This run uses the IHP SG13G2 PDK with a modified .lib file. The gates' delay, capacitance and power values were changed, so the results differ from those of the original IHP SG13G2. The other PDK files (.lef, .gds, wire RC) are unchanged.

$ cat src/rtl/xbus_mcast_sched.sv
`default_nettype none
// ============================================================================
// Module   : xbus_mcast_sched
// Purpose  : Tag-based multicast scheduler for the PE-array row bus. Takes one
//            packet at a time, matches its row/column IDs against per-PE tag
//            registers, waits until every matched PE is ready and then delivers
//            the packet to all of them in a single bus beat.
// Ports    : clk, rstn (sync, active-high)
//            in_valid/in_ready/in_data/in_row_id/in_col_id/in_last - packet in
//            cfg_we/cfg_is_col/cfg_addr/cfg_tag                     - tag writes
//            flush                                                  - abort
//            pe_ready[N] / pe_enable[N]                             - PE handshake
//            bus_valid/bus_data                                     - bus beat
//            busy/done/err_nomatch/pkt_cnt                          - status
// Revision : 1.0 - initial release
// ============================================================================
module xbus_mcast_sched #(
    parameter  int DATA_WIDTH = 16,
    parameter  int NUM_ROW    = 4,
    parameter  int NUM_COL    = 4,
    parameter  int ID_WIDTH   = 4,
    localparam int N          = NUM_ROW * NUM_COL,
    localparam int AW         = (N > 1) ? $clog2(N) : 1
) (
    input  logic                  clk,
    input  logic                  rstn,
    input  logic                  in_valid,
    output logic                  in_ready,
    input  logic [DATA_WIDTH-1:0] in_data,
    input  logic [ID_WIDTH-1:0]   in_row_id,
    input  logic [ID_WIDTH-1:0]   in_col_id,
    input  logic                  in_last,
    input  logic                  cfg_we,
    input  logic                  cfg_is_col,
    input  logic [AW-1:0]         cfg_addr,
    input  logic [ID_WIDTH-1:0]   cfg_tag,
    input  logic                  flush,
    input  logic [N-1:0]          pe_ready,
    output logic [N-1:0]          pe_enable,
    output logic                  bus_valid,
    output logic [DATA_WIDTH-1:0] bus_data,
    output logic                  busy,
    output logic                  done,
    output logic                  err_nomatch,
    output logic [15:0]           pkt_cnt
);

    localparam logic [ID_WIDTH-1:0] C_WILDCARD = '1;

    typedef enum logic [1:0] {
        S_IDLE  = 2'd0,
        S_MATCH = 2'd1,
        S_ISSUE = 2'd2
    } state_t;

    state_t                state_q, state_d;
    logic [DATA_WIDTH-1:0] data_q;
    logic [ID_WIDTH-1:0]   row_id_q;
    logic [ID_WIDTH-1:0]   col_id_q;
    logic                  last_q;
    logic [N-1:0]          mask_q;
    logic                  err_q;
    logic [15:0]           pkt_cnt_q, pkt_cnt_d;
    logic [ID_WIDTH-1:0]   row_tag_q [NUM_ROW];
    logic [ID_WIDTH-1:0]   col_tag_q [N];

    logic                  w_accept;
    logic                  w_fire;
    logic                  w_drop;
    logic                  w_beat;
    logic [N-1:0]          w_mask;

    // ------------------------------------------------------------------------
    // Target match: each PE compares the held IDs against its own row tag
    // (shared by the whole row) and its private column tag.
    // ------------------------------------------------------------------------
    generate
        for (genvar i = 0; i < N; i++) begin : g_pe_match
            localparam int R = i / NUM_COL;
            assign w_mask[i] = ((row_id_q == C_WILDCARD) || (row_id_q == row_tag_q[R])) &&
                               ((col_id_q == C_WILDCARD) || (col_id_q == col_tag_q[i]));
        end
    endgenerate

    // ------------------------------------------------------------------------
    // Next-state logic
    // ------------------------------------------------------------------------
    always_comb begin
        state_d  = state_q;
        w_accept = 1'b0;
        w_fire   = 1'b0;
        w_drop   = 1'b0;
        case (state_q)
            S_IDLE: begin
                if (in_valid && !flush) begin
                    w_accept = 1'b1;
                    state_d  = S_MATCH;
                end
            end
            S_MATCH: begin
                if (flush) begin
                    state_d = S_IDLE;
                end else if (w_mask == '0) begin
                    w_drop  = 1'b1;
                    state_d = S_IDLE;
                end else begin
                    state_d = S_ISSUE;
                end
            end
            S_ISSUE: begin
                // Only matched PEs gate the beat; flush takes priority over it.
                if (flush) begin
                    state_d = S_IDLE;
                end else if ((pe_ready & mask_q) == mask_q) begin
                    w_fire  = 1'b1;
                    state_d = S_IDLE;
                end
            end
            default: state_d = S_IDLE;
        endcase
    end

    assign pkt_cnt_d = pkt_cnt_q + {15'd0, w_fire};

    // ------------------------------------------------------------------------
    // State and datapath registers
    // ------------------------------------------------------------------------
    always_ff @(posedge clk) begin
        if (rstn) begin
            state_q   <= S_IDLE;
            data_q    <= '0;
            row_id_q  <= '0;
            col_id_q  <= '0;
            last_q    <= 1'b0;
            mask_q    <= '0;
            err_q     <= 1'b0;
            pkt_cnt_q <= '0;
        end else begin
            state_q   <= state_d;
            err_q     <= w_drop;
            pkt_cnt_q <= pkt_cnt_d;
            if (w_accept) begin
                data_q   <= in_data;
                row_id_q <= in_row_id;
                col_id_q <= in_col_id;
                last_q   <= in_last;
            end
            if (state_q == S_MATCH) begin
                mask_q <= w_mask;
            end
        end
    end

    // ------------------------------------------------------------------------
    // Tag registers. A write landing on the MATCH edge is not seen by the
    // mask registered on that same edge, so it takes effect from the next
    // packet. Row addresses beyond NUM_ROW match no register and are dropped.
    // ------------------------------------------------------------------------
    always_ff @(posedge clk) begin
        if (rstn) begin
            for (int r = 0; r < NUM_ROW; r++) begin
                row_tag_q[r] <= ID_WIDTH'(r);
            end
            for (int i = 0; i < N; i++) begin
                col_tag_q[i] <= ID_WIDTH'(i % NUM_COL);
            end
        end else if (cfg_we) begin
            for (int r = 0; r < NUM_ROW; r++) begin
                if (!cfg_is_col && (cfg_addr == AW'(r))) begin
                    row_tag_q[r] <= cfg_tag;
                end
            end
            for (int i = 0; i < N; i++) begin
                if (cfg_is_col && (cfg_addr == AW'(i))) begin
                    col_tag_q[i] <= cfg_tag;
                end
            end
        end
    end

    // ------------------------------------------------------------------------
    // Outputs. Reset masks everything immediately so nothing leaks out during
    // the reset cycle, including a beat that would otherwise fire mid-ISSUE.
    // ------------------------------------------------------------------------
    assign w_beat      = w_fire && !rstn;
    assign in_ready    = (state_q == S_IDLE) && !flush && !rstn;
    assign bus_valid   = w_beat;
    assign pe_enable   = w_beat ? mask_q : '0;
    assign bus_data    = w_beat ? data_q : '0;
    assign done        = w_beat && last_q;
    assign busy        = (state_q != S_IDLE) && !rstn;
    assign err_nomatch = err_q && !rstn;
    assign pkt_cnt     = rstn ? 16'd0 : pkt_cnt_q;

endmodule
`default_nettype wire

$ cat config.mk
export PLATFORM = ihp-sg13g2
export DESIGN_NAME = xbus_mcast_sched
export DESIGN_NICKNAME = d
export VERILOG_FILES = /design/src/rtl/xbus_mcast_sched.sv
export SDC_FILE = /design/constraint.sdc
export NUM_CORES = 1
export LEC_CHECK = 0
export ABC_AREA = 0
export ABC_CLOCK_PERIOD_IN_PS = 5900
export BUFFER_PORTS_ARGS = -buffer_cell sg13g2_buf_2
export CORE_AREA = 18 18 187 231
export CTS_CLUSTER_DIAMETER = 100
export DETAILED_ROUTE_END_ITERATION = 10
export DIE_AREA = 0 0 205 249
export LIB_FILES = /design/modified/sg13g2_stdcell_typ_1p20V_25C.lib
export PLACE_DENSITY = 0.68
export SLEW_MARGIN = 0
export SYNTH_ARGS = -nofsm -noshare
export SYNTH_HDL_FRONTEND = slang
export SYNTH_SLANG_ARGS = --single-unit
$ cat constraint.sdc
create_clock -name clk -period 5.9 [get_ports clk]
set_clock_uncertainty 0.2 [all_clocks]
set_input_delay 1.475 -clock clk [delete_from_list [all_inputs] [get_ports clk]]
set_output_delay 1.475 -clock clk [all_outputs]
set_load 0.01 [all_outputs]
$ cat ihp-sg13g2_excerpts/config.mk
# From ihp-sg13g2/config.mk (excerpt)
# The design's config.mk overrides what is set with ?=.
export DONT_USE_CELLS += \
sg13g2_lgcp_1 \
sg13g2_sighold \
sg13g2_slgcp_1 \
sg13g2_dfrbp_2
export MIN_ROUTING_LAYER    ?= Metal2
export MAX_ROUTING_LAYER    ?= Metal5
$ cat ihp-sg13g2_excerpts/tech.lef
# From ihp-sg13g2/lef/sg13g2_tech.lef (excerpt)
LAYER Metal1
  TYPE ROUTING ;
  DIRECTION HORIZONTAL ;
  PITCH 0.42 ;
  WIDTH 0.16 ;
END Metal1
LAYER Metal2
  TYPE ROUTING ;
  DIRECTION VERTICAL ;
  PITCH 0.48 ;
  WIDTH 0.20 ;
END Metal2
LAYER Metal3
  TYPE ROUTING ;
  DIRECTION HORIZONTAL ;
  PITCH 0.42 ;
  WIDTH 0.20 ;
END Metal3
LAYER Metal4
  TYPE ROUTING ;
  DIRECTION VERTICAL ;
  PITCH 0.48 ;
  WIDTH 0.20 ;
END Metal4
LAYER Metal5
  TYPE ROUTING ;
  DIRECTION HORIZONTAL ;
  PITCH 0.42 ;
  WIDTH 0.20 ;
END Metal5
# From ihp-sg13g2/lef/sg13g2_stdcell.lef (excerpt)
SITE CoreSite
  CLASS CORE ;
  SIZE 0.48 BY 3.78 ;
END CoreSite
$ cat ihp-sg13g2_excerpts/setRC.tcl
# From ihp-sg13g2/setRC.tcl (excerpt)
# kohm/um and pF/um, for estimates until the routed wires are extracted.
set_layer_rc -layer Metal2 -resistance 2.53519E-03 -capacitance 1.69121E-04
set_layer_rc -layer Metal3 -resistance 1.54329E-03 -capacitance 1.82832E-04
set_layer_rc -layer Metal4 -resistance 6.31424E-04 -capacitance 1.66454E-04
set_layer_rc -layer Metal5 -resistance 6.84051E-04 -capacitance 8.57431E-05
set_wire_rc -signal -resistance 2.07259E-03 -capacitance 1.73072E-04
set_wire_rc -clock -resistance 2.48603E-03 -capacitance 1.44812E-04
$ cat ihp-sg13g2_excerpts/modified/cells.lib
/* modified .lib (not the original values) */
/* Excerpt of the modified library that the flow read. Cells: for some kinds of gate, the type with
   the most instances after synthesis of run 1. Some cells of the worst setup path after layout of
   run 1 are included. Delay tables are given for some arcs of that path, cut to the rows and
   columns near its slews and loads. The other tables are samples, cut to their first index points.
   Other cells, attributes and tables are omitted. */
/* /design/modified/sg13g2_stdcell_typ_1p20V_25C.lib (modified) */
library (sg13g2_stdcell_typ_1p20V_25C) {
  delay_model : table_lookup;
  capacitive_load_unit (1,pf);
  leakage_power_unit : "1pW";
  time_unit : "1ns";
  voltage_unit : "1V";
  input_threshold_pct_fall : 50;
  input_threshold_pct_rise : 50;
  nom_voltage : 1.2;
  output_threshold_pct_fall : 50;
  output_threshold_pct_rise : 50;
  slew_lower_threshold_pct_fall : 20;
  slew_lower_threshold_pct_rise : 20;
  slew_upper_threshold_pct_fall : 80;
  slew_upper_threshold_pct_rise : 80;
  power_lut_template (POWER_7x7ds1) {
    variable_1 : input_transition_time;
    variable_2 : total_output_net_capacitance;
  }
  lu_table_template (TIMING_DELAY_7x7ds1) {
    variable_1 : input_net_transition;
    variable_2 : total_output_net_capacitance;
  }
  power_lut_template (passive_POWER_7x1ds1) {
    variable_1 : input_transition_time;
  }
  cell (sg13g2_a21oi_1) {
    area : 9.072;
    cell_leakage_power : 301.075;
    pin (Y) {
      direction : "output";
      function : "!((A1*A2)+B1)";
      max_capacitance : 0.3;
      timing () {
        related_pin : "A1";
        timing_sense : negative_unate;
        timing_type : combinational;
        cell_rise (TIMING_DELAY_7x7ds1) {
          index_1 ("0.0186, 0.0966, 0.174");
          index_2 ("0.001, 0.0234");
          values ( \
            "0.0806855, 0.307369", \
            "0.124954, 0.363199", \
            "0.149187, 0.410137" \
          );
        }
      }
    }
    pin (A1) {
      direction : "input";
      capacitance : 0.00274267;
      rise_capacitance : 0.00271719;
      fall_capacitance : 0.00276815;
    }
    pin (A2) {
      direction : "input";
      capacitance : 0.00277504;
      rise_capacitance : 0.0028172;
      fall_capacitance : 0.00273288;
    }
    pin (B1) {
      direction : "input";
      capacitance : 0.00261924;
      rise_capacitance : 0.00268341;
      fall_capacitance : 0.00255509;
    }
  }
  cell (sg13g2_and2_1) {
    area : 9.072;
    cell_leakage_power : 352.282;
    pin (X) {
      direction : "output";
      function : "(A*B)";
      max_capacitance : 0.3;
      timing () {
        related_pin : "B";
        timing_sense : positive_unate;
        timing_type : combinational;
        cell_rise (TIMING_DELAY_7x7ds1) {
          index_1 ("0.0966, 0.174");
          index_2 ("0.001, 0.0234");
          values ( \
            "0.142495, 0.23998", \
            "0.172004, 0.271166" \
          );
        }
      }
    }
    pin (A) {
      direction : "input";
      capacitance : 0.0019832;
      rise_capacitance : 0.00198461;
      fall_capacitance : 0.00198178;
    }
    pin (B) {
      direction : "input";
      capacitance : 0.00197817;
      rise_capacitance : 0.00201981;
      fall_capacitance : 0.00193654;
    }
  }
  cell (sg13g2_buf_1) {
    area : 7.2576;
    cell_leakage_power : 248.213;
    pin (X) {
      direction : "output";
      function : "A";
      max_capacitance : 0.3;
      timing () {
        related_pin : "A";
        timing_sense : positive_unate;
        timing_type : combinational;
        cell_rise (TIMING_DELAY_7x7ds1) {
          index_1 ("0.0966, 0.174, 0.3294");
          index_2 ("0.001, 0.0234, 0.039");
          values ( \
            "0.0912717, 0.164151, 0.212163", \
            "0.114167, 0.187857, 0.235777", \
            "0.146199, 0.222974, 0.270805" \
          );
        }
      }
    }
    pin (A) {
      direction : "input";
      capacitance : 0.00217285;
      rise_capacitance : 0.00220102;
      fall_capacitance : 0.00214469;
    }
  }
  cell (sg13g2_buf_2) {
    area : 9.072;
    pin (X) {
      direction : "output";
      function : "A";
      max_capacitance : 0.6;
      timing () {
        related_pin : "A";
        timing_sense : positive_unate;
        timing_type : combinational;
        cell_rise (TIMING_DELAY_7x7ds1) {
          index_1 ("0.0186, 0.0966, 0.174");
          index_2 ("0.001, 0.0468");
          values ( \
            "0.0616751, 0.138822", \
            "0.102859, 0.181195", \
            "0.129506, 0.209472" \
          );
        }
      }
    }
    pin (A) {
      direction : "input";
      capacitance : 0.00251449;
      rise_capacitance : 0.00255648;
      fall_capacitance : 0.0024725;
    }
  }
  cell (sg13g2_dfrbpq_1) {
    area : 48.9888;
    cell_leakage_power : 1194.61;
    pin (Q) {
      direction : "output";
      function : "IQ";
      max_capacitance : 0.3;
      timing () {
        related_pin : "CLK";
        timing_sense : non_unate;
        timing_type : rising_edge;
        cell_rise (TIMING_DELAY_7x7ds1) {
          index_1 ("0.0186, 0.0966, 0.174");
          index_2 ("0.001, 0.0234, 0.039");
          values ( \
            "0.232905, 0.330118, 0.394659", \
            "0.288886, 0.386956, 0.45167", \
            "0.327132, 0.425023, 0.48972" \
          );
        }
      }
    }
    pin (CLK) {
      direction : "input";
      capacitance : 0.00312974;
      rise_capacitance : 0.00335537;
      fall_capacitance : 0.0028665;
      internal_power () {
        rise_power (passive_POWER_7x1ds1) {
          index_1 ("0.0186, 0.0966, 0.174");
          values ( \
            "0.0125934, 0.012153, 0.0121831" \
          );
        }
      }
    }
    pin (D) {
      direction : "input";
      capacitance : 0.00160417;
      rise_capacitance : 0.00159277;
      fall_capacitance : 0.00161558;
    }
    pin (RESET_B) {
      direction : "input";
      capacitance : 0.00574793;
      rise_capacitance : 0.00575915;
      fall_capacitance : 0.00573857;
    }
    ff (IQ,IQN) {
      clear : "RESET_B'";
      clocked_on : "CLK";
      next_state : "D";
    }
  }
  cell (sg13g2_inv_1) {
    area : 5.4432;
    cell_leakage_power : 124.116;
    pin (Y) {
      direction : "output";
      function : "!(A)";
      max_capacitance : 0.3;
      timing () {
        related_pin : "A";
        timing_sense : negative_unate;
        timing_type : combinational;
        cell_rise (TIMING_DELAY_7x7ds1) {
          index_1 ("0.0186, 0.0966, 0.174");
          index_2 ("0.001, 0.0234, 0.039");
          values ( \
            "0.0351656, 0.145174, 0.219114", \
            "0.0681151, 0.217818, 0.294705", \
            "0.0845754, 0.275361, 0.361215" \
          );
        }
      }
    }
    pin (A) {
      direction : "input";
      capacitance : 0.00332624;
      rise_capacitance : 0.00338627;
      fall_capacitance : 0.00326622;
    }
  }
  cell (sg13g2_mux2_1) {
    area : 18.144;
    cell_leakage_power : 349.801;
    pin (X) {
      direction : "output";
      function : "(!S*A0)+(S*A1)";
      max_capacitance : 0.3;
      timing () {
        related_pin : "A0";
        timing_sense : positive_unate;
        timing_type : combinational;
        cell_rise (TIMING_DELAY_7x7ds1) {
          index_1 ("0.0186, 0.0966, 0.174");
          index_2 ("0.001, 0.0234, 0.039");
          values ( \
            "0.139195, 0.263619, 0.341827", \
            "0.201765, 0.326775, 0.405154", \
            "0.244344, 0.370927, 0.449558" \
          );
        }
      }
    }
    pin (A0) {
      direction : "input";
      capacitance : 0.00289177;
      rise_capacitance : 0.00293593;
      fall_capacitance : 0.0028476;
    }
    pin (A1) {
      direction : "input";
      capacitance : 0.00299999;
      rise_capacitance : 0.00304398;
      fall_capacitance : 0.00295601;
    }
    pin (S) {
      direction : "input";
      capacitance : 0.00525232;
      rise_capacitance : 0.00530045;
      fall_capacitance : 0.00520419;
    }
  }
  cell (sg13g2_nand2_1) {
    area : 7.2576;
    cell_leakage_power : 153.554;
    pin (Y) {
      direction : "output";
      function : "!(A*B)";
      max_capacitance : 0.3;
      internal_power () {
        related_pin : "B";
        rise_power (POWER_7x7ds1) {
          index_1 ("0.0186, 0.0966");
          index_2 ("0.001, 0.0234, 0.039");
          values ( \
            "0.0035294, 0.00379634, 0.00375169", \
            "0.00325338, 0.00355004, 0.00355944" \
          );
        }
      }
    }
    pin (A) {
      direction : "input";
      capacitance : 0.00227988;
      rise_capacitance : 0.00231284;
      fall_capacitance : 0.00224693;
    }
    pin (B) {
      direction : "input";
      capacitance : 0.00235271;
      rise_capacitance : 0.00244586;
      fall_capacitance : 0.00225956;
    }
  }
  cell (sg13g2_nand2b_1) {
    area : 9.072;
    pin (Y) {
      direction : "output";
      function : "!(!A_N*B)";
      max_capacitance : 0.3;
      timing () {
        related_pin : "A_N";
        timing_sense : positive_unate;
        timing_type : combinational;
        cell_rise (TIMING_DELAY_7x7ds1) {
          index_1 ("0.0186, 0.0966");
          index_2 ("0.001, 0.0234");
          values ( \
            "0.0901155, 0.203384", \
            "0.147813, 0.262069" \
          );
        }
      }
    }
    pin (A_N) {
      direction : "input";
      capacitance : 0.00177132;
      rise_capacitance : 0.00179496;
      fall_capacitance : 0.00174769;
    }
    pin (B) {
      direction : "input";
      capacitance : 0.00239004;
      rise_capacitance : 0.00248353;
      fall_capacitance : 0.00229656;
    }
  }
  cell (sg13g2_nor2_2) {
    area : 10.8864;
    pin (Y) {
      direction : "output";
      function : "!(A+B)";
      max_capacitance : 0.3;
      timing () {
        related_pin : "B";
        timing_sense : negative_unate;
        timing_type : combinational;
        cell_rise (TIMING_DELAY_7x7ds1) {
          index_1 ("0.174, 0.3294, 0.6408");
          index_2 ("0.0234, 0.039, 0.0648");
          values ( \
            "0.166461, 0.218798, 0.298503", \
            "0.211147, 0.274688, 0.364899", \
            "0.274516, 0.357332, 0.470563" \
          );
        }
      }
    }
    pin (A) {
      direction : "input";
      capacitance : 0.00580332;
      rise_capacitance : 0.0057576;
      fall_capacitance : 0.00584904;
    }
    pin (B) {
      direction : "input";
      capacitance : 0.00560432;
      rise_capacitance : 0.00575112;
      fall_capacitance : 0.00545751;
    }
  }
  cell (sg13g2_nor2b_1) {
    area : 9.072;
    cell_leakage_power : 310.014;
    pin (Y) {
      direction : "output";
      function : "!(A+!B_N)";
      max_capacitance : 0.3;
    }
    pin (A) {
      direction : "input";
      capacitance : 0.00292348;
      rise_capacitance : 0.00299738;
      fall_capacitance : 0.00284958;
    }
    pin (B_N) {
      direction : "input";
      capacitance : 0.00226593;
      rise_capacitance : 0.00229613;
      fall_capacitance : 0.00223574;
    }
  }
  cell (sg13g2_nor4_2) {
    area : 21.7728;
    pin (Y) {
      direction : "output";
      function : "!(A+B+C+D)";
      max_capacitance : 0.6;
      timing () {
        related_pin : "A";
        timing_sense : negative_unate;
        timing_type : combinational;
        cell_rise (TIMING_DELAY_7x7ds1) {
          index_1 ("0.174, 0.3294");
          index_2 ("0.001, 0.0468");
          values ( \
            "0.157913, 0.444604", \
            "0.181215, 0.479953" \
          );
        }
      }
    }
    pin (A) {
      direction : "input";
      capacitance : 0.00575888;
      rise_capacitance : 0.00569235;
      fall_capacitance : 0.0058254;
    }
    pin (B) {
      direction : "input";
      capacitance : 0.00571716;
      rise_capacitance : 0.00569981;
      fall_capacitance : 0.0057345;
    }
    pin (C) {
      direction : "input";
      capacitance : 0.00567206;
      rise_capacitance : 0.00570015;
      fall_capacitance : 0.00564397;
    }
    pin (D) {
      direction : "input";
      capacitance : 0.00553397;
      rise_capacitance : 0.00571868;
      fall_capacitance : 0.00534926;
    }
  }
  cell (sg13g2_o21ai_1) {
    area : 9.072;
    cell_leakage_power : 197.558;
    pin (Y) {
      direction : "output";
      function : "!((A1+A2)*B1)";
      max_capacitance : 0.3;
      timing () {
        related_pin : "A1";
        timing_sense : negative_unate;
        timing_type : combinational;
        cell_rise (TIMING_DELAY_7x7ds1) {
          index_1 ("0.0186, 0.0966, 0.174");
          index_2 ("0.001, 0.0234, 0.039");
          values ( \
            "0.070852, 0.237045, 0.350843", \
            "0.101069, 0.271394, 0.385492", \
            "0.120717, 0.300791, 0.415307" \
          );
        }
      }
    }
    pin (A1) {
      direction : "input";
      capacitance : 0.00316926;
      rise_capacitance : 0.00325633;
      fall_capacitance : 0.00308218;
    }
    pin (A2) {
      direction : "input";
      capacitance : 0.00314016;
      rise_capacitance : 0.00331589;
      fall_capacitance : 0.00296444;
    }
    pin (B1) {
      direction : "input";
      capacitance : 0.00301705;
      rise_capacitance : 0.00310164;
      fall_capacitance : 0.00293246;
    }
  }
  cell (sg13g2_or2_1) {
    area : 9.072;
    cell_leakage_power : 197.619;
    pin (X) {
      direction : "output";
      function : "(A+B)";
      max_capacitance : 0.3;
      timing () {
        related_pin : "A";
        timing_sense : positive_unate;
        timing_type : combinational;
        cell_rise (TIMING_DELAY_7x7ds1) {
          index_1 ("0.0186, 0.0966, 0.174");
          index_2 ("0.001, 0.0234, 0.039");
          values ( \
            "0.0614397, 0.133352, 0.180694", \
            "0.101948, 0.174431, 0.22183", \
            "0.128072, 0.201502, 0.248857" \
          );
        }
      }
    }
    pin (A) {
      direction : "input";
      capacitance : 0.00227125;
      rise_capacitance : 0.00226256;
      fall_capacitance : 0.00227993;
    }
    pin (B) {
      direction : "input";
      capacitance : 0.00211335;
      rise_capacitance : 0.00216104;
      fall_capacitance : 0.00206565;
    }
  }
  cell (sg13g2_tiehi) {
    area : 7.2576;
    cell_leakage_power : 88.2605;
    pin (L_HI) {
      direction : "output";
      function : "1";
    }
  }
  cell (sg13g2_xnor2_1) {
    area : 14.5152;
    cell_leakage_power : 260.988;
    pin (Y) {
      direction : "output";
      function : "!(A^B)";
      max_capacitance : 0.3;
      timing () {
        related_pin : "A";
        timing_sense : non_unate;
        timing_type : combinational;
        cell_rise (TIMING_DELAY_7x7ds1) {
          index_1 ("0.0186, 0.0966");
          index_2 ("0.001, 0.0234, 0.039");
          values ( \
            "0.0571159, 0.195736, 0.290164", \
            "0.0860347, 0.229512, 0.324323" \
          );
        }
      }
      internal_power () {
        related_pin : "B";
        rise_power (POWER_7x7ds1) {
          index_1 ("0.0186, 0.0966, 0.174");
          index_2 ("0.001, 0.0234, 0.039");
          values ( \
            "0.0116138, 0.0115655, 0.011302", \
            "0.0111215, 0.0113517, 0.0112957", \
            "0.0111297, 0.011372, 0.0112917" \
          );
        }
      }
    }
    pin (A) {
      direction : "input";
      capacitance : 0.00500339;
      rise_capacitance : 0.00503293;
      fall_capacitance : 0.00497385;
    }
    pin (B) {
      direction : "input";
      capacitance : 0.0045286;
      rise_capacitance : 0.00454755;
      fall_capacitance : 0.00450964;
    }
  }
}
(results with the modified .lib)
---- Yosys cells after proc, flatten, opt, wreduce, memory -nomap -nowiden ----
Memory sizes are Yosys's and may differ from the RTL's.
Cells that the tools add are included.
operators by class
  add/subtract/negate cells ............... 1
  eq/ne operators ......................... 42
  muxes and demuxes ....................... 117
  bitwise logic cells ..................... 22
  reduce and logical (&&, ||, !) cells .... 72
operators by type and width
  kind                                                                   count
  1-bit two-way mux                                                      88
  4-bit equality test                                                    20
  4-bit two-way mux                                                      20
  16-bit two-way mux                                                     3
  1-bit logical AND                                                      43
  4-bit equality test, second input constant                             10
  1-bit logical OR                                                       20
  1-bit OR                                                               20
  16-bit by 1-bit adder with 16-bit output                               1
  16-bit bitwise AND                                                     1
  16-bit equality test                                                   1
  4-bit by 3-bit equality test with 1-bit output, second input constant  4
  16-bit zero test                                                       1
  2-bit two-way mux                                                      5
  4-bit by 2-bit equality test with 1-bit output, second input constant  2
  2-bit one-hot mux with 3 select lines                                  1
  4-bit by 1-bit equality test with 1-bit output, second input constant  1
  4-bit zero test                                                        1
  1-bit zero test                                                        3
  3-bit != test, second input constant                                   1
  3-bit OR reduction                                                     1
  2-bit by 1-bit equality test with 1-bit output, second input constant  1
  2-bit equality test, second input constant                             1
  2-bit zero test                                                        1
  4 further kinds                                                        4
storage, ports and cells
  register bits after elaboration ......... 60
  bits in writable memories ............... 80
  bits of input ports ..................... 55
  output and inout bits ................... 53
  logic and storage cells ................. 264
  memories kept ........................... 2
memory list
  name       words  width  read ports  clocked after memory_dff  write ports  line  RTL
  col_tag_q  16     4      16          0                         16           65    logic [ID_WIDTH-1:0] col_tag_q [N];
  row_tag_q  4      4      4           0                         4            64    logic [ID_WIDTH-1:0] row_tag_q [NUM_ROW];

---- Logic depth before layout (Yosys ltp) ----
Gate-level depths: netlist of run 1.
  depth in word-level cells ............... 7
  mapped depth ............................ 9
  mapped depth without buffers ............ 6

---- Worst setup path before layout of run 1 ----
No wires, ideal clock.
  path kind ............................... input-to-output
  start point ............................. in pe_ready[4]
  end point ............................... out pe_enable[0]
  arrival ................................. 2,815 ps
  required time ........................... 4,225 ps
  path slack .............................. 1,410 ps
  cell stages on the path ................. 7
  cells stage by stage .................... nand2b_1 -> nand4_1 -> nor4_2 -> nand2_1 -> nor2_2 -> buf_8 -> and2_1
between the ends
  cells in the longest elaborated chain, start to end .. 7
RTL lines
  element               line  RTL
  from (decl)           38    input logic [N-1:0] pe_ready,
  16-bit bitwise AND    114   end else if ((pe_ready & mask_q) == mask_q) begin
  16-bit equality test  114
  1-bit two-way mux     114
  1-bit two-way mux     112   if (flush) begin
  1-bit two-way mux     93    case (state_q)
  1-bit logical AND     185   assign w_beat = w_fire && !rstn;
  net bus_valid         40    output logic bus_valid,
  16-bit two-way mux    188   assign pe_enable = w_beat ? mask_q : '0;
  to (decl)             39    output logic [N-1:0] pe_enable,
The timed path passes the listed nets, and every way through them passes these cells.

---- Final worst setup path of run 1 ----
  start point ............................. in pe_ready[4]
  end point ............................... out bus_data[7]
between the ends
  cells in the longest elaborated chain, start to end .. 7
RTL lines
  element               line  RTL
  16-bit bitwise AND    114
  16-bit equality test  114
  1-bit two-way mux     114
  1-bit two-way mux     112
  1-bit two-way mux     93
  1-bit logical AND     185
  16-bit two-way mux    189   assign bus_data = w_beat ? data_q : '0;
  to (decl)             41    output logic [DATA_WIDTH-1:0] bus_data,
No other way between the ends.

---- Use of the excerpt's cells after synthesis of run 1 ----
instances and area
  cell              count  total area (um^2)
  dfrbpq_1          140    6,858.4
  nand2_1           110    798.3
  xnor2_1           83     1,204.8
  a21oi_1           71     644.1
  buf_1             63     457.2
  o21ai_1           55     499.0
  nand2b_1          50     453.6
  and2_1            38     344.7
  nor2b_1           31     281.2
  mux2_1            23     417.3
  buf_2             13     117.9
  inv_1             9      49.0
  or2_1             8      72.6
  nor4_2            5      108.9
  nor2_2            1      10.9
  tiehi             1      7.3
  other types (13)  153    1,634.2
  total             854    13,959.4

---- Slew, load and delay along the final worst setup path of run 1 ----
Loads are pin plus wire capacitance. Wire resistance can move a delay away from a plain table lookup.
start of the path
  path kind ............................... input-to-output
  arrival at the input port ............... 1.4750 ns
arc by arc
  cell      arc     transitions  input wire delay (ns)  slew at the input (ns)  fanout  load (pF)  arc delay (ns)  arrival at the output (ns)
  buf_2     A->X    rise->rise   0.0000                 0.0001                  1       0.0032     0.0555          1.5305
  nand2b_1  A_N->Y  rise->rise   0.0000                 0.0198                  1       0.0032     0.1020          1.6326
  nand4_1   D->Y    rise->fall   0.0000                 0.0591                  1       0.0090     0.2778          1.9104
  nor4_2    A->Y    fall->rise   0.0001                 0.2320                  2       0.0073     0.2065          2.1170
  nand2_1   A->Y    rise->fall   0.0001                 0.1532                  2       0.0118     0.2153          2.3324
  nor2_2    B->Y    fall->rise   0.0001                 0.1983                  8       0.0256     0.1808          2.5133
  buf_1     A->X    rise->rise   0.0005                 0.1499                  8       0.0267     0.1903          2.7041
  buf_1     A->X    rise->rise   0.0004                 0.1268                  8       0.0304     0.1943          2.8988
  and2_1    B->X    rise->rise   0.0006                 0.1428                  1       0.0039     0.1730          3.0724
  buf_2     A->X    rise->rise   0.0000                 0.0450                  1       0.0157     0.1004          3.1728
at the end point
  arrival ................................. 3.1731 ns
  required time ........................... 4.2250 ns
  path slack .............................. 1.0519 ns

(results with the modified .lib)
==> results of run 1 <==
critical path: cells and delay by family:
family | cells | cell delay, ps
and+or+nand+nor | 6 | 1160
buffers and inverters | 4 | 540
cells in the mapped netlist:
library cell / count / area [um2]
dfrbpq_1: 140 / 6860
nand2_1: 110 / 798
xnor2_1: 83 / 1200
a21oi_1: 71 / 644
buf_1: 63 / 457
o21ai_1: 55 / 499
nand2b_1: 50 / 454
and2_1: 38 / 345
nand4_1: 35 / 381
nor2b_1: 31 / 281
nor2_1: 30 / 218
nand3b_1: 27 / 343
mux2_1: 23 / 417
a22oi_1: 16 / 174
nor3_1: 14 / 127
buf_2: 13 / 118
inv_1: 9 / 49.0
nand3_1: 9 / 81.6
or2_1: 8 / 72.6
nor4_1: 7 / 76.2
nor4_2: 5 / 109
xor2_1: 5 / 72.6
or3_1: 4 / 50.8
buf_8: 3 / 70.8
a21o_1: 1 / 12.7
and3_1: 1 / 12.7
buf_4: 1 / 14.5
nor2_2: 1 / 10.9
tiehi: 1 / 7.26
where the power goes:
part	internal (W)	total, W	switching [W]
sequential	0.00146	0.00147	0.00000673
combinational	0.0000676	0.000133	0.0000649
clock	0.00149	0.00184	0.000355
through the flow:
step	utilization	hold WS [ps]	instance area (um2)	setup slack, ps	total power, W
after floorplan	-	224	15000	1410	0.00157
after global placement	0.442	244	15800	1090	0.00161
after detailed placement	0.442	252	15800	1010	0.00161
after CTS	0.486	263	17300	1010	0.00346
after global routing	0.486	282	17300	857	0.00352
final	0.486	259	17300	1050	0.00344
area by class of cell:
| type | instances | area [um2] |
|---|---|---|
| clock buffer | 49 | 1500 |
| clock inverter | 12 | 65.3 |
| fill | 2083 | 18300 |
| inverter | 9 | 49.0 |
| multi-input combinational | 624 | 6380 |
| sequential | 140 | 6860 |
| tie | 140 | 1020 |
| timing repair buffer | 172 | 1440 |
layer usage:
| layer | vias up | global-route usage | wire length, um |
|---|---|---|---|
| Metal4 | 0 | 0.00140 | 708 |
| Metal2 | 2866 | 0.187 | 14700 |
| Metal1 | 3403 | - | - |
| Metal5 | - | 0 | 0 |
| Metal3 | 86 | 0.117 | 12600 |
worst paths after layout:
kind                                                        to  slack, ps  depth (start not counted)
worst max-delay path                               bus_data[7]       1050                         10
worst min-delay path            col_tag_q[0][18]$_SDFFCE_PN0P_        260                          2
worst min register to register  col_tag_q[0][18]$_SDFFCE_PN0P_        260                          2
worst max register to register         state_q[1]$_SDFFE_PP0P_       2950                          8
layout by cell type (no fill, tap or decap), types with 27 or more instances in the layout:
cell      instances
nor2b_1          31
nand2_1         110
buf_2           107
and2_1           38
dfrbpq_1        140
o21ai_1          55
buf_1            65
nor2_1           30
tiehi           140
xnor2_1          83
nand3b_1         27
a21oi_1          71
nand2b_1         50
nand4_1          35
buf_8            33
state kept, by name, summed over array words and instances, names as in the netlist:
signal     flops
col_tag_q     64
col_id_q       4
data_q        16
last_q         1
row_tag_q     16
row_id_q       4
state_q        2
err_q          1
mask_q        16
pkt_cnt_q     16
cells by family after synthesis:
family          Yosys count
compound gates          143
simple gates            370
mux                      23
xor+xnor                 88
buf+inv                  89
flops                   140
other cells               1
==> impl_metrics.env, run 1 <==
export IMPL_status="finished, violations left"
export IMPL_violations="max-fanout violations"
export IMPL_gp_congestion=0.471
export IMPL_synth_avg_cell_area_um2=16.3
export IMPL_ys_ff_latch=140
export IMPL_worst_slew_pin_slew_ps=640
export IMPL_final_cells=1146
export IMPL_synth_simple_area_share=0.241
export IMPL_hp_class="reg -> reg"
export IMPL_clk_latency_ps=400
export IMPL_cp_end_kind="primary output"
export IMPL_drv_fanout=1
export IMPL_drc=0
export IMPL_drt_wl_total_mm=28.0
export IMPL_fmax_ghz=0.206
export IMPL_cts_hold_buf=0
export IMPL_clk_pin_slew_worst_paths_ps=30
export IMPL_ir_drop_mv=7.08
export IMPL_io_pins=108
export IMPL_root_buffer="buf_8"
export IMPL_synth_area_um2=14000
export IMPL_critPathArrivalTime_ps=3170
export IMPL_leakage_nw=2020
export IMPL_synthDistinctLibCells=29
export IMPL_viasPerCell=5.55
export IMPL_critPathLaunchType="primary input"
export IMPL_synth_seq_area_share=0.491
export IMPL_dr_pass1_iters=5
export IMPL_critPathRequiredTime_ps=4220
export IMPL_num_rows=56
export IMPL_max_stage_delay_ps=280
export IMPL_cpMaxStageDelayCell="nand4_1"
export IMPL_antenna_found_initial=0
export IMPL_area_growth_pct=24.1
export IMPL_grt_pass1_vias=6479
export IMPL_fin_tns_setup_ps=0
export IMPL_diodes=0
export IMPL_ctsHtreeMaxLevel=5
export IMPL_initial_core_util=0.391
export IMPL_drtAntennaViolNets=0
export IMPL_hold_start="col_tag_q[0][18]$_SDFFCE_PN0P_"
export IMPL_drv_slew=0
export IMPL_relSlewSlack=0.745
export IMPL_synth_warnings=1
export IMPL_cts_buffers=49
export IMPL_die_area_um2=51000
export IMPL_synth_compound_area_frac=0.0952
export IMPL_drive_gt1_frac=0.141
export IMPL_rr_startpoint="col_id_q[2]$_SDFFE_PP0P_"
export IMPL_n_tap_cell=0
export IMPL_dp_hpwl_mm=21.5
export IMPL_worstSetupStartpoint="pe_ready[4]"
export IMPL_vias=6355
export IMPL_grt_max_degree=17
export IMPL_wire_per_inst_um=24.5
export IMPL_overflow=0
export IMPL_cp_max_fo=8
export IMPL_synthCells=854
export IMPL_cts_resized_gates=0
export IMPL_dieHeight_um=249
export IMPL_synth_comb_area_leader="simple AND/OR/NAND/NOR gates"
export IMPL_grt_pass1_wl_mm=43.7
export IMPL_synth_xor_area_frac=0.0915
export IMPL_finalSetupViolations=0
export IMPL_die_w_um=205
export IMPL_timing_worst_setup_path_type="in -> out"
export IMPL_synth_mux_area_frac=0.0299
export IMPL_cts_buffer_depth=3
export IMPL_finalHoldViolCount=0
export IMPL_core_um2=35700
export IMPL_finalCriticalPeriod_ps=4850
export IMPL_tritoncts="built"
export IMPL_postCtsSetupRepairBufs=0
export IMPL_powerDensity_nw_per_um2=199
export IMPL_finalCritPeriodShare=0.822
export IMPL_crit_chain="buf_2, nand2b_1, nand4_1, nor4_2, nand2_1, nor2_2, buf_1, buf_1, and2_1, buf_2"
export IMPL_cts_sinks=140
export IMPL_dr_first_iter_drc_count=243
export IMPL_numPlacedInstances=1085
export IMPL_fin_nets=1191
export IMPL_rsz0062_at_grt="no"
export IMPL_grt_usage=0.0745
export IMPL_cap_violations=0
export IMPL_port_buffers=107
(Power assumes the default switching activity.)
==> inputs of run 2 (changes only) <==
Settings changed: ABC_CLOCK_PERIOD_IN_PS 5900 to 4500.
Clock period 5.9 ns to 4.5 ns, I/O delays scaled along.
(results with the modified .lib)
==> impl_metrics.env, run 2 (synthesis results as in run 1) <==
export IMPL_violations="max-fanout violations"
export IMPL_relSlewSlack=0.738
export IMPL_mostFrequentLayoutCells="dfrbpq_1, tiehi, nand2_1, buf_2, xnor2_1"
export IMPL_cap_violations=0
export IMPL_overflow=0
export IMPL_powerDensity_nw_per_um2=261
export IMPL_io_pins=108
export IMPL_grt_max_degree=17
export IMPL_tritoncts="built"
export IMPL_finalCriticalPeriod_ps=4110
export IMPL_rr_worst_depth=8
export IMPL_max_stage_delay_ps=290
export IMPL_hold_start="row_tag_q[0][1]$_SDFFCE_PN0P_"
export IMPL_clk_pin_slew_worst_paths_ps=30
export IMPL_cts_sinks=140
export IMPL_dr_pass1_iters=4
export IMPL_min_to="row_tag_q[0][1]$_SDFFCE_PN0P_"
export IMPL_leakage_nw=2020
export IMPL_grtUsagemetal4=0.000437
export IMPL_status="finished, violations left"
export IMPL_cts_hold_buf=0
export IMPL_cts_resized_gates=0
export IMPL_antenna_found_initial=0
export IMPL_dr_first_iter_drc_count=293
export IMPL_gp_congestion=0.470
export IMPL_diodes=0
export IMPL_cp_end_kind="primary output"
export IMPL_critPathArrivalTime_ps=2780
export IMPL_use_metal3=0.113
export IMPL_finalCritPeriodShare=0.912
export IMPL_worst_slew_pin_slew_ps=657
export IMPL_hold_path_cell_count=2
export IMPL_grt_busiest_layer="Metal2"
export IMPL_root_buffer="buf_8"
export IMPL_dieHeight_um=249
export IMPL_hp_class="reg -> reg"
export IMPL_grt_usage=0.0740
export IMPL_regToRegSetupSlack_ps=1580
export IMPL_cts_buffer_depth=3
export IMPL_grt_pass1_vias=6517
export IMPL_nFillCells=2080
export IMPL_reg2reg_to="state_q[1]$_SDFFE_PP0P_"
export IMPL_gr_usage_metal2=0.191
export IMPL_ctsHtreeMaxLevel=5
export IMPL_rsz0062_at_grt="no"
export IMPL_cp_max_fo=8
export IMPL_crit_family="simple AND/OR/NAND/NOR gates"
export IMPL_fin_nets=1193
export IMPL_area_growth_pct=24.2
export IMPL_cpMostUsedCell="buf_2"
export IMPL_dp_hpwl_mm=21.5
export IMPL_n_tap_cell=0
export IMPL_die_area_um2=51000
export IMPL_cpMaxStageDelayCell="nand4_1"
export IMPL_fmax_ghz=0.244
export IMPL_top_register="col_tag_q"
export IMPL_drtAntennaViolNets=0
export IMPL_fin_tns_setup_ps=0
export IMPL_drc=0
export IMPL_wl_metal2_mm=15.2
export IMPL_grt_pass1_wl_mm=43.5
export IMPL_core_um2=35700
export IMPL_num_rows=56
export IMPL_vias=6454
export IMPL_finalSetupViolations=0
export IMPL_clk_latency_ps=410
export IMPL_postCtsSetupRepairBufs=0
export IMPL_numPlacedInstances=1087
export IMPL_die_w_um=205
export IMPL_crit_chain="buf_2, nand2b_1, nand4_1, nor4_2, nand2_1, nor2_2, buf_2, buf_2, and2_1, buf_2"
export IMPL_drive_gt1_frac=0.144
export IMPL_largest_register_ffs=64
export IMPL_critPathRequiredTime_ps=3170
export IMPL_timing_worst_setup_path_type="in -> out"
export IMPL_initial_core_util=0.391
export IMPL_final_cells=1148
export IMPL_finalHoldViolCount=0
export IMPL_wl_metal3_mm=12.3
export IMPL_cp_buffers_inverters=4
export IMPL_wl_metal4_um=415
export IMPL_rr_startpoint="col_id_q[3]$_SDFFE_PP0P_"
export IMPL_critPathLaunchType="primary input"
export IMPL_drv_slew=0
export IMPL_drv_fanout=1
export IMPL_wire_per_inst_um=24.3
export IMPL_cts_buffers=49
export IMPL_viasPerCell=5.62
export IMPL_port_buffers=107
export IMPL_ir_drop_mv=4.57
export IMPL_drt_wl_total_mm=27.9
==> run 2: cell count changes in the layout (fill, tap and decap cells not counted), sizes merged <==
cell	change
buf	+2
==> run 2: area by class of cell <==
cell class	count	area [um2]	share of cell area
flip-flops and latches	140	6860	0.396
tie cells	140	1020	0.0586
clock buffers	49	1500	0.0867
repair buffers	174	1460	0.0843
clock inverters	12	65.3	0.00377
multi-input cells	624	6380	0.368
inverters	9	49.0	0.00283
==> run 2: worst reg2reg max path, stage delays in order (launching register included) <==
cell and delay, ps:
dfrbpq_1 430, buf_1 250, buf_1 250, xnor2_1 150, nand4_1 430, a22oi_1 470
nor4_1 150, nand4_1 170, a21o_1 230
==> run 2: where the power goes <==
| group | switching (W) | internal [W] |
|---|---|---|
| combinational | 0.0000846 | 0.0000892 |
| sequential | 0.00000959 | 0.00192 |
| clock | 0.000467 | 0.00195 |
==> run 2: metal layers <==
layer   vias to the layer above  part of all wire
Metal1                     3417                 -
Metal4                        0             0.015
Metal3                       93              0.44
Metal2                     2944              0.54
Metal5                        -                 0
==> run 2: how the worst max path moves through the flow <==
| stage | end | slack, ps | cells past startpoint | start |
|---|---|---|---|---|
| 6_report | bus_data[7] | 390 | 10 | pe_ready[7] |
| 5_1_grt | bus_data[7] | 150 | 10 | pe_ready[3] |
| 2_1_floorplan | pe_enable[0] | 710 | 7 | pe_ready[4] |
| 3_5_place_dp | bus_data[7] | 400 | 10 | pe_ready[7] |
| 3_3_place_gp | bus_data[4] | 490 | 10 | pe_ready[4] |
| 4_1_cts | bus_data[7] | 400 | 10 | pe_ready[7] |
==> run 2: metrics by stage <==
step | setup slack (ps) | total power, W | utilization | hold slack [ps] | cell area (um2)
final | 395 | 0.00452 | 0.486 | 258 | 17300
after global routing | 152 | 0.00461 | 0.486 | 291 | 17300
after CTS | 398 | 0.00453 | 0.486 | 263 | 17300
after detailed placement | 404 | 0.00212 | 0.442 | 247 | 15800
after global placement | 487 | 0.00211 | 0.442 | 245 | 15800
after floorplan | 710 | 0.00206 | - | 224 | 15000
==> inputs of run 3 (changes only) <==
Settings changed: CORE_AREA 18 18 187 231 to 18 18 162 201, DIE_AREA 0 0 205 249 to 0 0 180 219, PLACE_DENSITY 0.68 to 0.86.
(results with the modified .lib)
==> impl_metrics.env, run 3 (synthesis results as in run 1) <==
export IMPL_status="finished, violations left"
export IMPL_violations="max-fanout violations"
export IMPL_gp_congestion=0.518
export IMPL_post_route_util=0.666
export IMPL_finalSetupViolations=0
export IMPL_dp_hpwl_mm=20.8
export IMPL_initial_core_util=0.536
export IMPL_tritoncts="built"
export IMPL_diodes=0
export IMPL_grt_pass1_vias=6653
export IMPL_place_ws_ps=426
export IMPL_core_um2=26000
export IMPL_top_register="col_tag_q"
export IMPL_numPlacedInstances=1087
export IMPL_viasPerCell=5.74
export IMPL_critPathLaunchType="primary input"
export IMPL_root_buffer="buf_8"
export IMPL_drive_gt1_frac=0.141
export IMPL_worst_slew_pin_slew_ps=766
export IMPL_drv_fanout=1
export IMPL_drv_slew=0
export IMPL_n_tap_cell=0
export IMPL_wire_per_inst_um=24.2
export IMPL_timing_worst_setup_path_type="in -> out"
export IMPL_cts_resized_gates=0
export IMPL_fin_nets=1193
export IMPL_dieHeight_um=219
export IMPL_rsz0062_at_grt="no"
export IMPL_mostFrequentLayoutCells="dfrbpq_1, tiehi, nand2_1"
export IMPL_drc=0
export IMPL_antenna_found_initial=0
export IMPL_dr_pass1_iters=4
export IMPL_final_cells=1148
export IMPL_grt_max_degree=17
export IMPL_ir_drop_mv=5.05
export IMPL_cts_sinks=140
export IMPL_dr_first_iter_drc_count=437
export IMPL_critPathRequiredTime_ps=3170
export IMPL_clk_pin_slew_worst_paths_ps=30
export IMPL_powerDensity_nw_per_um2=260
export IMPL_fmax_ghz=0.242
export IMPL_cts_hold_buf=0
export IMPL_drtAntennaViolNets=0
export IMPL_cp_max_fo=8
export IMPL_io_pins=108
export IMPL_overflow=0
export IMPL_finalHoldViolCount=0
export IMPL_clk_latency_ps=400
export IMPL_vias=6585
export IMPL_leakage_nw=1150
export IMPL_setup_slack_ps=369
export IMPL_postCtsSetupRepairBufs=0
export IMPL_relSlewSlack=0.694
export IMPL_finalCritPeriodShare=0.918
export IMPL_port_buffers=107
export IMPL_cap_violations=0
export IMPL_hp_class="reg -> reg"
export IMPL_total_power_w=0.00451
export IMPL_die_area_um2=39400
export IMPL_cts_buffers=49
export IMPL_grt_usage=0.0953
export IMPL_fin_tns_setup_ps=0
export IMPL_die_w_um=180
export IMPL_cp_end_kind="primary output"
export IMPL_largest_register_ffs=64
export IMPL_drt_wl_total_mm=27.8
export IMPL_grt_pass1_wl_mm=44.0
export IMPL_cts_buffer_depth=3
export IMPL_nFillCells=1185
export IMPL_ctsHtreeMaxLevel=5
export IMPL_area_growth_pct=24.2
export IMPL_critPathArrivalTime_ps=2810
export IMPL_finalCriticalPeriod_ps=4130
export IMPL_num_rows=48
-- run 3: metal layers --
layer | wire (um) | part of all wire | global-route usage | vias up
Metal5 | 7 | 0.00025 | 0 | -
Metal4 | 1120 | 0.040 | 0.00344 | 2
Metal3 | 10900 | 0.39 | 0.130 | 169
Metal2 | 15700 | 0.57 | 0.266 | 3005
Metal1 | - | - | - | 3409
-- run 3: power breakdown --
group          internal [W]  switching, W
Combinational     0.0000888     0.0000845
Clock               0.00195      0.000461
Sequential          0.00192    0.00000964
Total               0.00395      0.000555
-- run 3: worst paths after layout --
check / from / cells after the start / slack [ps] / endpoint
worst max-delay path: pe_ready[5] / 10 / 370 / pe_enable[0]
worst min-delay path: row_tag_q[1][1]$_SDFFCE_PN0P_ / 2 / 260 / row_tag_q[1][1]$_SDFFCE_PN0P_
worst max register to register: col_id_q[0]$_SDFFE_PP0P_ / 7 / 1720 / state_q[1]$_SDFFE_PP0P_
worst min register to register: row_tag_q[1][1]$_SDFFCE_PN0P_ / 2 / 260 / row_tag_q[1][1]$_SDFFCE_PN0P_
-- run 3: stage by stage --
step           instance area [um2]  hold WS (ps)
6_report                     17300           262
5_1_grt                      17300           299
2_1_floorplan                15000           224
4_1_cts                      17300           264
3_3_place_gp                 15800           245
3_5_place_dp                 15800           253
-- run 3: worst max-delay path, stage by stage --
cell and delay (ps):
buf_2 50, nand2b_1 110, nand4_1 330, nor4_2 190
nand2_1 240, nor2_2 180, buf_1 180, buf_1 140
and2_1 150, buf_2 90
-- run 3: cell type report --
cell class                      instances  area [um2]  area share
Tie cell                              140        1020      0.0586
Inverter                                9        49.0     0.00283
Clock inverter                         12        65.3     0.00377
Sequential cell                       140        6860       0.396
Timing Repair Buffer                  174        1460      0.0840
Multi-Input combinational cell        624        6380       0.368
Clock buffer                           49        1500      0.0868
